<file path="src/rtl/regfile_sb.sv">
// regfile_sb: parametrised register file with write bypass, optional zero R0 and busy scoreboard
module regfile_sb #(
  parameter int WIDTH = 8,
  parameter int NREGS = 4,
  localparam int AW = $clog2(NREGS),
  parameter bit BYPASS = 1'b1,
  parameter bit ZERO_R0 = 1'b0,
  parameter logic [WIDTH-1:0] RESET_VAL = '0
) (
  input  logic             clk,
  input  logic             rst,
  input  logic             we,
  input  logic [AW-1:0]    waddr,
  input  logic [WIDTH-1:0] wdata,
  input  logic [AW-1:0]    raddr_a,
  input  logic [AW-1:0]    raddr_b,
  output logic [WIDTH-1:0] rdata_a,
  output logic [WIDTH-1:0] rdata_b,
  input  logic             rsv,
  input  logic [AW-1:0]    rsv_addr,
  output logic             busy_a,
  output logic             busy_b,
  output logic             stall,
  output logic [NREGS-1:0] busy_vec
);
  logic [WIDTH-1:0] regs [NREGS];
  logic [NREGS-1:0] busy, busy_nxt;
  logic             fwd_a, fwd_b, zero_a, zero_b, wr_ok;
  assign wr_ok = we && !(ZERO_R0 && waddr == '0);
  always_comb begin
    busy_nxt = busy;
    if (we) busy_nxt[waddr] = 1'b0;
    if (rsv) busy_nxt[rsv_addr] = 1'b1;
    if (ZERO_R0) busy_nxt[0] = 1'b0;
  end
  always_ff @(posedge clk) begin
    if (rst) begin
      for (int i = 0; i < NREGS; i++) regs[i] <= RESET_VAL;
      busy <= '0;
    end else begin
      if (wr_ok) regs[waddr] <= wdata;
      busy <= busy_nxt;
    end
  end
  assign fwd_a   = BYPASS && we && waddr == raddr_a;
  assign fwd_b   = BYPASS && we && waddr == raddr_b;
  assign zero_a  = ZERO_R0 && raddr_a == '0;
  assign zero_b  = ZERO_R0 && raddr_b == '0;
  assign rdata_a = zero_a ? '0 : fwd_a ? wdata : regs[raddr_a];
  assign rdata_b = zero_b ? '0 : fwd_b ? wdata : regs[raddr_b];
  assign busy_a  = fwd_a ? 1'b0 : busy[raddr_a];
  assign busy_b  = fwd_b ? 1'b0 : busy[raddr_b];
  assign stall   = busy_a | busy_b;
  assign busy_vec = busy;
endmodule

</file>
<file path="config.mk">
export PLATFORM = ihp-sg13g2
export DESIGN_NAME = regfile_sb
export DESIGN_NICKNAME = d
export VERILOG_FILES = /design/src/rtl/regfile_sb.sv
export SDC_FILE = /design/constraint.sdc
export NUM_CORES = 1
export LEC_CHECK = 0
export BUFFER_PORTS_ARGS = -buffer_cell sg13g2_buf_2
export CAP_MARGIN = 5
export CORE_AREA = 30 30 115 118
export DETAILED_ROUTE_END_ITERATION = 8
export DIE_AREA = 0 0 145 148
export GPL_TIMING_DRIVEN = 0
export PLACE_DENSITY = 0.83
export SKIP_CTS_REPAIR_TIMING = 1
export SYNTH_ARGS = -nofsm -noshare
export SYNTH_HDL_FRONTEND = slang
export SYNTH_SLANG_ARGS = --single-unit
</file>
<file path="constraint.sdc">
create_clock -name clk -period 2 [get_ports clk]
set_input_delay 0.4 -clock clk [delete_from_list [all_inputs] [get_ports clk]]
set_output_delay 0.4 -clock clk [all_outputs]
set_load 0.02 [all_outputs]
</file>
After elaboration in Yosys (flattened, before gate mapping)
Memories as Yosys holds them, arrays and structs flattened.
Index checks and enable logic that the tools add are counted.
W data, S select, Z words.
{ "totals": {"mem_count": 1, "latch_bits": 0, "elab_cells": 41, "input_bits": 20, "ram_bits": 32, "regBits": 4, "romBits": 0} }
{ "classes": {"addsub": 0, "div_mod_pow": 0, "shift": 0, "n_bitwise": 4, "n_lt_le_gt_ge": 6, "mul": 0, "n_mux": 22, "reduce_logical": 5, "eq_ne": 2} }
{ "mem_list": {"columns": ["memory", "depth", "width", "read_ports", "rd_ports_with_merged_regs", "write_ports", "line_no", "text"], "rows": [
  ["regs", 4, 8, 2, 0, 4, "26", "logic [WIDTH-1:0] regs [NREGS];"]
]} }
{ "op_table": {"columns": ["cell", "count"], "rows": [
  ["$mux W8", 3],
  ["$lt A2 B3 Y1 const B", 4],
  ["$mux W1", 12],
  ["$mux W4", 2],
  ["$reduce_or A8 Y1", 1],
  ["$and A4 B4 Y4", 1],
  ["$bmux W1 S2", 2],
  ["$demux W1 S2", 2],
  ["$eq A2 B2 Y1", 2],
  ["$ge A2 B1 Y1 const B", 2],
  ["$logic_and A1 B1 Y1", 4],
  ["$not A4 Y4", 1],
  ["$or A4 B4 Y4", 1],
  ["$mux W2", 1],
  ["$or A1 B1 Y1", 1]
]} }

Longest topological paths before layout
Gate-level depths: netlist of run 1.
{ "logic_depth": {"depth_word": 9, "depth_mapped": 6, "depth_no_buf": 4} }

Worst setup path after synthesis of run 1
Ideal clock, no wire load.
{ "synth_timing": {"path_kind": "input to output", "startpoint": "input raddr_a[1]", "endpoint": "output rdata_a[0]", "path_stages": 5, "path_slack_ps": 662, "t_arrival_ps": 938, "cell_sequence": "buf_8 > xnor2_1 > nand3_1 > buf_4 > mux2_1"} }
{ "synth_between": {"elab_chain_cells": 3} }
{ "synth_lines": {"columns": ["element", "line_no", "text"], "rows": [
  ["start: declaration", "15", "input logic [AW-1:0] raddr_a,"],
  ["parallel branches: the longest is 2 deep, another holds $mem_v2 Z4 W8", null, null],
  ["$mux W8 *", "49", "assign rdata_a = zero_a ? '0 : fwd_a ? wdata : regs[raddr_a];"],
  ["end: declaration", "17", "output logic [WIDTH-1:0] rdata_a,"]
]} }
Mark *: on every way between the ends.

Final worst setup path of run 1
{ "layout_timing": {"startpoint": "input raddr_b[0]", "endpoint": "output rdata_b[7]"} }
{ "layout_between": {"elab_chain_cells": 3} }
{ "layout_lines": {"columns": ["element", "line_no", "text"], "rows": [
  ["start: declaration", "16", "input logic [AW-1:0] raddr_b,"],
  ["parallel branches: the longest is 2 deep, another holds $mem_v2 Z4 W8", null, null],
  ["$mux W8 *", "50", "assign rdata_b = zero_b ? '0 : fwd_b ? wdata : regs[raddr_b];"],
  ["end: declaration", "18", "output logic [WIDTH-1:0] rdata_b,"]
]} }
Marked as above.

==> impl_metrics.ini, run 1 <==
[outcome]
result_of_the_run = complete, no violations

[floorplan]
start_util = 0.5672
floorplan.die_area_um2 = 21460
rows = 23
pin_count = 43
die_y_um = 148
core-area_um2 = 7345
die_x_um = 145
nWellTaps = 0

[clock_network]
cts_tree = built
cts_max_level = 3
tritoncts.num_buffers = 9
worst_setup_hold_path_clk_slew_ns = 0.04
cts_sinks = 36
clock_tree.root_cell = sg13g2_buf_4
clock_path_buffers = 2
clk-insertion-delay-late_ns = 0.23

[placement]
portBuffers = 36
detailed_place.area_um2 = 4884
dp.final_hpwl_mm = 8.028
routability_driven_placement_congestion_ratio = 0.5269

[run]
max-cap-violations = 0

[route]
drt_wl_total_mm = 10.46
average_wire_per_standard_cell_um = 32.58
post_drt_via_cell_ratio = 6.343
dr.pass1.iters = 4
detailroute.via_count = 2036
detailedRoute.firstIterationViolations = 170
detail_route.drc_violations = 0
postRouteAntennaNets = 0

[power_and_ir_drop]
power_switching_share = 0.1929
power.ir.vdd_worst_mv = 4.539
total_switching_power_mw = 0.3054
seqPwrFrac = 0.632
leakagePower_nw = 170.9
internal-power_mw = 1.277
share_of_power_burned_in_the_clock_network = 0.221
share_comb_of_total_power = 0.147
cellPowerDensity_nw_per_um2 = 313.7
power_mw = 1.583

[synth]
synth_warnings = 1
yosysSeqAreaShare = 0.4234
synthesis.area_per_instance_um2 = 19.11
yosys.cell_types.count = 24
postSynthCellCount = 218
synth.cell_area_um2 = 4166
synth_flop_cell = sg13g2_dfrbpq_1
ys_seq_elements = 36

[sta]
number_of_max_fanout_violations_in_the_final_report = 0
worst-slew-pin-transition_ns = 0.2901
maxSlewViolCount = 0
final_critical_path_time_including_i_o_delays_and_setup_ns = 1.944
worst_slew_margin_rel = 0.8843
rsz0062_at_grt = false
timing.final.setup_violations = 0
fin_tns_setup_ns = 0
fmaxAchievable_mhz = 514.4
report.final.hold_viol_count = 0
period_utilization_post_route = 0.9720
clock_skew_ns = 0

[critical_path]
critical_path_required_ns = 1.60
worst-path-max-fanout = 8
rr_worst_depth = 2
r2r_slack_ns = 1.47
end_kind = output pin
critPathKind = input port to output pin
worst_setup_path_start_kind = input port
reg2reg_to = regs[3][6]
regToRegStartpoint = regs[3][6]
cp.arrival_ns = 1.54

[layout]
finish.instance_area_um2 = 5046
diodes = 0
final_layout_size_suffix_gt1_frac = 0.2056
layout-area-overhead-vs-synth_pct = 21.12
most_frequent_standard_cell_in_the_layout_excluding_fill_and_tap_cells = sg13g2_buf_2
final_cell_mix = sg13g2_buf_2 (45), sg13g2_nand3_1 (37), sg13g2_dfrbpq_1 (36), sg13g2_tiehi (36), sg13g2_nand2_1 (35)
finish.net_count = 339

[min_path]
min_to = regs[3][7]
hold_path_depth = 2
hold_path_startpoint = regs[3][7]
timing.hold.worst.class = register to register

[grt]
globalRouteOverflowTotal = 0
antenna_found_initial = 0
grt_pass1_wl_mm = 15.26
grt_pass1_vias = 2037
grt_max_degree = 9
global_route.usage.total = 0.06584
==> critical path: stages <==
cell and delay [ns]:
sg13g2_buf_16 0.06, sg13g2_buf_2 0.21, sg13g2_xnor2_1 0.14, sg13g2_nand3_1 0.12, sg13g2_buf_4 0.11, sg13g2_buf_1 0.22, sg13g2_mux2_1 0.19, sg13g2_buf_2 0.10
==> registers in the layout, summed over array words and instances, names as in the netlist <==
| register | cells |
|---|---|
| regs | 32 |
| busy_vec | 4 |
==> routing by layer <==
layer / routed length (µm) / GRT usage / vias to the layer above
Metal5: 118 / 0.0009769 / -
Metal4: 736 / 0.005528 / 12
Metal3: 4511 / 0.09860 / 100
Metal2: 5091 / 0.1676 / 911
Metal1: - / - / 1013
==> layout make-up <==
class	instances	area, µm²
Multi-Input combinational cell	160	2099
Clock inverter	4	21.77
Inverter	2	10.89
Sequential cell	36	1764
Tie cell	36	261.3
Buffer	19	284.9
Clock buffer	9	130.6
Fill cell	355	2299
Timing Repair Buffer	55	473.6
==> worst max path at each step <==
| stage | start | end | slack [ns] | cells past startpoint |
|---|---|---|---|---|
| 2_1_floorplan | raddr_a[1] | rdata_a[0] | 0.66 | 5 |
| 3_3_place_gp | waddr[1] | rdata_a[7] | 0.50 | 6 |
| 3_5_place_dp | raddr_a[0] | rdata_a[7] | -0.18 | 8 |
| 4_1_cts | raddr_a[0] | rdata_a[7] | -0.18 | 8 |
| 5_1_grt | raddr_b[0] | rdata_b[3] | 0.005 | 8 |
| 6_report | raddr_b[0] | rdata_b[7] | 0.06 | 8 |
==> through the flow <==
step | utilization | worst slack (ns) | std cells | hold WS, ns
floorplan | - | 0.6623 | 253 | 0.2869
global placement | 0.6462 | 0.5018 | 289 | 0.2971
detailed placement | 0.6650 | -0.1784 | 308 | 0.3039
CTS | 0.6858 | -0.1789 | 321 | 0.3152
global route | 0.6870 | 0.005469 | 321 | 0.3111
finish | 0.6870 | 0.05605 | 321 | 0.3161
==> power groups by stage <==
| stage | clock network (mW) | logic (mW) | registers [mW] |
|---|---|---|---|
| global placement | 0 | 0.214 | 1.01 |
| detailed placement | 0 | 0.232 | 1.01 |
| CTS | 0.350 | 0.233 | 1.00 |
| floorplan | 0 | 0.149 | 1.01 |
| global route | 0.378 | 0.248 | 1.00 |
| finish | 0.349 | 0.233 | 1.00 |
==> Yosys cell counts, types with 3 or more instances <==
cell	number	area (µm²)
sg13g2_nand3_1	37	335.7
sg13g2_dfrbpq_1	36	1764
sg13g2_nand2_1	35	254.0
sg13g2_a21oi_1	34	308.4
sg13g2_mux4_1	18	685.8
sg13g2_mux2_1	16	290.3
sg13g2_buf_1	8	58.06
sg13g2_buf_2	4	36.29
sg13g2_xnor2_1	4	58.06
sg13g2_a22oi_1	3	32.55
sg13g2_and2_1	3	27.22
sg13g2_buf_8	3	70.76
==> cells by family (layout without fill, tap and decap cells) <==
logic type | after synthesis | in the layout | share of synthesized area
simple gates | 85 | 85 | 0.1738
compound gates | 37 | 37 | 0.08186
flops | 36 | 36 | 0.4234
mux | 34 | 34 | 0.2343
buf+inv | 21 | 89 | 0.07099
xor+xnor | 4 | 4 | 0.01394
other cells | 1 | 36 | 0.001742
(Power assumes the default switching activity.)
==> inputs of run 2 (changes only) <==
--- a/config.mk
+++ b/config.mk
@@ -7,12 +7,13 @@
 export LEC_CHECK = 0
 export BUFFER_PORTS_ARGS = -buffer_cell sg13g2_buf_2
 export CAP_MARGIN = 5
-export CORE_AREA = 30 30 115 118
+export CORE_AREA = 18 18 103 106
 export DETAILED_ROUTE_END_ITERATION = 8
-export DIE_AREA = 0 0 145 148
+export DIE_AREA = 0 0 121 124
 export GPL_TIMING_DRIVEN = 0
 export PLACE_DENSITY = 0.83
 export SKIP_CTS_REPAIR_TIMING = 1
 export SYNTH_ARGS = -nofsm -noshare
 export SYNTH_HDL_FRONTEND = slang
 export SYNTH_SLANG_ARGS = --single-unit
+export TNS_END_PERCENT = 1
==> constraint.sdc (replaced) <==
create_clock -name clk -period 2.48 [get_ports clk]
set_input_delay 0.496 -clock clk [delete_from_list [all_inputs] [get_ports clk]]
set_output_delay 0.496 -clock clk [all_outputs]
set_load 0.02 [all_outputs]
==> impl_metrics.ini, run 2 (synthesized netlist as in run 1, its figures left out) <==
[outcome]
result_of_the_run = complete, no violations

[route]
post_drt_via_cell_ratio = 6.386
detail_route.wirelength.metal2_mm = 5.005
detailroute.via_count = 2050
detailedRoute.firstIterationViolations = 114
average_wire_per_standard_cell_um = 30.20
detail_route.drc_violations = 0
metal3WireLength_mm = 4.052
dr.pass1.iters = 4
postRouteAntennaNets = 0
metal4_wirelength_um = 635
drt_wl_total_mm = 9.693

[placement]
dp.final_hpwl_mm = 7.331
portBuffers = 36
routability_driven_placement_congestion_ratio = 0.4943

[power_and_ir_drop]
power.ir.vdd_worst_mv = 2.044
leakagePower_nw = 169.3
cellPowerDensity_nw_per_um2 = 252.3

[layout]
final_layout_size_suffix_gt1_frac = 0.1900
layout-area-overhead-vs-synth_pct = 20.91
diodes = 0
most_frequent_standard_cell_in_the_layout_excluding_fill_and_tap_cells = sg13g2_buf_2
finish.net_count = 339
largest_register_ffs = 32
registers.top_by_ff_count = regs
final_cell_mix = sg13g2_buf_2 (40), sg13g2_nand3_1 (37), sg13g2_dfrbpq_1 (36), sg13g2_tiehi (36), sg13g2_nand2_1 (35)

[sta]
clock_skew_ns = 0
rsz0062_at_grt = false
period_utilization_post_route = 0.9461
final_critical_path_time_including_i_o_delays_and_setup_ns = 2.346
maxSlewViolCount = 0
worst_slew_margin_rel = 0.8222
fin_tns_setup_ns = 0
number_of_max_fanout_violations_in_the_final_report = 0
report.final.hold_viol_count = 0
timing.final.setup_violations = 0
worst-slew-pin-transition_ns = 0.4459
fmaxAchievable_mhz = 426.2
hold_ws_ns = 0.3127

[grt]
globalRouteOverflowTotal = 0
global_route.usage.total = 0.09212
grt_pass1_wl_mm = 14.70
grt_max_degree = 9
grt_pass1_vias = 2034
antenna_found_initial = 0

[critical_path]
worst_setup_path_start_kind = input port
critical-path-top-cell-by-count = sg13g2_buf_1
crit_path_cell_trace = buf_16, buf_1, xnor2_1, nand3_1, buf_4, buf_1, mux2_1, buf_2
end_kind = output pin
cp.arrival_ns = 1.85
worst-path-max-fanout = 8
cpLargestDelayFamily = buffers and inverters
cp_slowest_cell = sg13g2_buf_1
critical_path_required_ns = 1.98
critPathKind = input port to output pin
crit_path_max_incr_delay_ns = 0.35
critPathBufInv = 5

[clock_network]
clock_path_buffers = 2
clock_tree.root_cell = sg13g2_buf_4
cts_max_level = 3
cts_sinks = 36
cts_tree = built
clk-insertion-delay-late_ns = 0.22
tritoncts.num_buffers = 9
worst_setup_hold_path_clk_slew_ns = 0.04

[floorplan]
core-area_um2 = 7345
start_util = 0.5672
floorplan.die_area_um2 = 15000
rows = 23
die_y_um = 124
die_x_um = 121
pin_count = 43
nWellTaps = 0

[min_path]
timing.hold.worst.class = register to register

[run]
max-cap-violations = 0
[run 2: changes by cell type in the layout (fill, tap and decap cells not counted)]
cell          previous run  this run
sg13g2_buf_1            22        27
sg13g2_buf_2            45        40
[run 2: metal layers]
metal,vias to the layer above,part of all wire,global-route usage
Metal5,-,0,0
Metal4,0,0.066,0
Metal3,96,0.42,0.1358
Metal2,942,0.52,0.2433
Metal1,1012,-,-
[run 2: final timing paths]
check / startpoint / end / slack (ns) / depth (start not counted)
worst max register to register: regs[1][4] / regs[1][4] / 1.97 / 2
worst max-delay path: raddr_b[0] / rdata_b[7] / 0.13 / 8
worst min-delay path: regs[2][5] / regs[2][5] / 0.31 / 2
worst min register to register: regs[2][5] / regs[2][5] / 0.31 / 2
[run 2: final cells by class]
type,count,area (µm²)
Fill cell,360,2308
Timing Repair Buffer,55,464.5
Clock buffer,9,130.6
Inverter,2,10.89
Multi-Input combinational cell,160,2099
Tie cell,36,261.3
Sequential cell,36,1764
Buffer,19,284.9
Clock inverter,4,21.77
[run 2: power by group]
| part | internal [mW] | switching [mW] |
|---|---|---|
| clock network | 0.138 | 0.139 |
| registers | 0.800 | 0.00646 |
| logic | 0.0923 | 0.0946 |
| total | 1.03 | 0.240 |
[run 2: stage by stage]
stage	std cells	utilization	power (mW)	cell area, µm²	setup WS [ns]
4_1_cts	321	0.6858	1.272	5037	0.1165
3_3_place_gp	289	0.6462	0.9858	4746	0.7982
2_1_floorplan	253	-	0.9358	4420	0.9503
3_5_place_dp	308	0.6650	1.001	4884	0.1207
5_1_grt	321	0.6858	1.310	5037	0.02452
6_report	321	0.6858	1.271	5037	0.1338
[run 2: worst reg2reg max path, delay by kind of cell (launching register included)]
family           cells  stage delay (ns)
flip-flops           1             0.20
AND/OR/NAND/NOR      1             0.07
AO/OA/AOI/OAI        1             0.10
==> inputs of run 3 (changes only) <==
--- a/config.mk
+++ b/config.mk
@@ -7,11 +7,10 @@
 export LEC_CHECK = 0
 export BUFFER_PORTS_ARGS = -buffer_cell sg13g2_buf_2
 export CAP_MARGIN = 5
-export CORE_AREA = 18 18 103 106
+export CORE_AREA = 18 18 137 140
 export DETAILED_ROUTE_END_ITERATION = 8
-export DIE_AREA = 0 0 121 124
+export DIE_AREA = 0 0 155 158
 export GPL_TIMING_DRIVEN = 0
-export PLACE_DENSITY = 0.83
 export SKIP_CTS_REPAIR_TIMING = 1
 export SYNTH_ARGS = -nofsm -noshare
 export SYNTH_HDL_FRONTEND = slang
==> constraint.sdc (replaced) <==
create_clock -name clk -period 3 [get_ports clk]
set_input_delay 0.6 -clock clk [delete_from_list [all_inputs] [get_ports clk]]
set_output_delay 0.6 -clock clk [all_outputs]
set_load 0.02 [all_outputs]
==> impl_metrics.ini, run 3 (synthesized netlist as in run 1, its figures left out) <==
[outcome]
result_of_the_run = complete, no violations

[route]
post_drt_via_cell_ratio = 6.125
drt_wl_total_mm = 10.14
detailedRoute.firstIterationViolations = 108
detailroute.via_count = 1966
detail_route.drc_violations = 0
metal3WireLength_mm = 4.580
maxUsedRoutingLayer = Metal4
metal4_wirelength_um = 305
postRouteAntennaNets = 0
dr.pass1.iters = 4
detail_route.wirelength.metal2_mm = 5.251
average_wire_per_standard_cell_um = 31.58

[floorplan]
floorplan.die_area_um2 = 24490
rows = 32
nWellTaps = 0
die_y_um = 158
die_x_um = 155
start_util = 0.2905
core-area_um2 = 14340
pin_count = 43

[clock_network]
cts_tree = built
cts_max_level = 3
worst_setup_hold_path_clk_slew_ns = 0.04
tritoncts.num_buffers = 9
cts_sinks = 36
clock_tree.root_cell = sg13g2_buf_4
clk-insertion-delay-late_ns = 0.23
clock_path_buffers = 2

[layout]
fill_cells = 943
post_layout_nonfiller_instances = 321
layout-area-overhead-vs-synth_pct = 20.91
registers.top_by_ff_count = regs
diodes = 0
multiInputGateArea_um2 = 2099
final_layout_size_suffix_gt1_frac = 0.1900
largest_register_ffs = 32
finish.utilization = 0.3512
final_cell_mix = sg13g2_buf_2 (40), sg13g2_nand3_1 (37), sg13g2_dfrbpq_1 (36), sg13g2_tiehi (36), sg13g2_nand2_1 (35)
regArea_um2 = 1764
most_frequent_standard_cell_in_the_layout_excluding_fill_and_tap_cells = sg13g2_buf_2
finish.net_count = 339

[critical_path]
critical_path_required_ns = 2.40
worst-path-max-fanout = 8
end_kind = output pin
worst_setup_path_start_kind = input port
critPathKind = input port to output pin
cp.arrival_ns = 1.97

[sta]
maxSlewViolCount = 0
number_of_max_fanout_violations_in_the_final_report = 0
fmaxAchievable_mhz = 389.4
fin_tns_setup_ns = 0
report.final.hold_viol_count = 0
worst-slew-pin-transition_ns = 0.4385
final_critical_path_time_including_i_o_delays_and_setup_ns = 2.568
rsz0062_at_grt = false
timing.final.setup_violations = 0
worst_slew_margin_rel = 0.8251
clock_skew_ns = 0
period_utilization_post_route = 0.8560

[run]
max-cap-violations = 0

[min_path]
timing.hold.worst.class = register to register

[placement]
portBuffers = 36
routability_driven_placement_congestion_ratio = 0.4839
dp.final_hpwl_mm = 7.632
place_inst = 308

[power_and_ir_drop]
share_of_power_burned_in_the_clock_network = 0.221
leakagePower_nw = 599.4
cellPowerDensity_nw_per_um2 = 209.5
internal-power_mw = 0.8514
power_mw = 1.055
share_comb_of_total_power = 0.147
total_switching_power_mw = 0.2033
power_switching_share = 0.1927
power.ir.vdd_worst_mv = 6.093
seqPwrFrac = 0.631

[grt]
grt_pass1_wl_mm = 15.01
grt_pass1_vias = 2017
globalRouteOverflowTotal = 0
grt_max_degree = 9
antenna_found_initial = 0
global_route.usage.total = 0.05824
==> run 3: cell counts in the layout (fill, tap and decap cells not counted) <==
Identical to the previous run, type by type.
==> run 3: power groups by stage <==
stage | registers (mW) | clock network [mW] | logic, mW
floorplan | 0.674 | 0 | 0.0993
global route | 0.667 | 0.259 | 0.167
detailed placement | 0.674 | 0 | 0.156
finish | 0.666 | 0.234 | 0.155
CTS | 0.666 | 0.236 | 0.156
global placement | 0.674 | 0 | 0.145
==> run 3: worst max-delay path: stages <==
cell,delay [ns]
sg13g2_buf_16,0.05
sg13g2_buf_1,0.35
sg13g2_xnor2_1,0.16
sg13g2_nand3_1,0.07
sg13g2_buf_4,0.11
sg13g2_buf_1,0.27
sg13g2_mux2_1,0.25
sg13g2_buf_2,0.11
==> run 3: area by class of cell <==
cell class	instances	share of cell area
plain buffers	19	0.05656
inverters	2	0.002161
clock inverters	4	0.004323
repair buffers	55	0.09222
clock buffers	9	0.02594
tie cells	36	0.05187
multi-input cells	160	0.4168
flip-flops and latches	36	0.3501
==> run 3: per-stage QoR <==
step / area, µm² / setup WS (ns) / hold slack, ns
final: 5037 / 0.4320 / 0.3163
after global routing: 5037 / 0.3417 / 0.3340
after CTS: 5037 / 0.4070 / 0.3165
after detailed placement: 4884 / 0.4113 / 0.3051
after global placement: 4746 / 1.082 / 0.2969
after floorplan: 4420 / 1.262 / 0.2869
==> run 3: path summary, 6_finish.rpt <==
path / end / slack (ns) / cells past startpoint / start
setup reg to reg: busy_vec[0] / 2.51 / 2 / busy_vec[0]
setup / recovery: rdata_a[4] / 0.43 / 8 / raddr_a[0]
hold / removal: regs[2][4] / 0.32 / 2 / regs[2][4]
hold reg to reg: regs[2][4] / 0.32 / 2 / regs[2][4]
==> run 3: routing by layer <==
| layer | up-vias | GRT usage |
|---|---|---|
| Metal1 | 1014 | - |
| Metal2 | 896 | 0.1482 |
| Metal3 | 56 | 0.09195 |
| Metal4 | 0 | 0 |
| Metal5 | - | 0 |
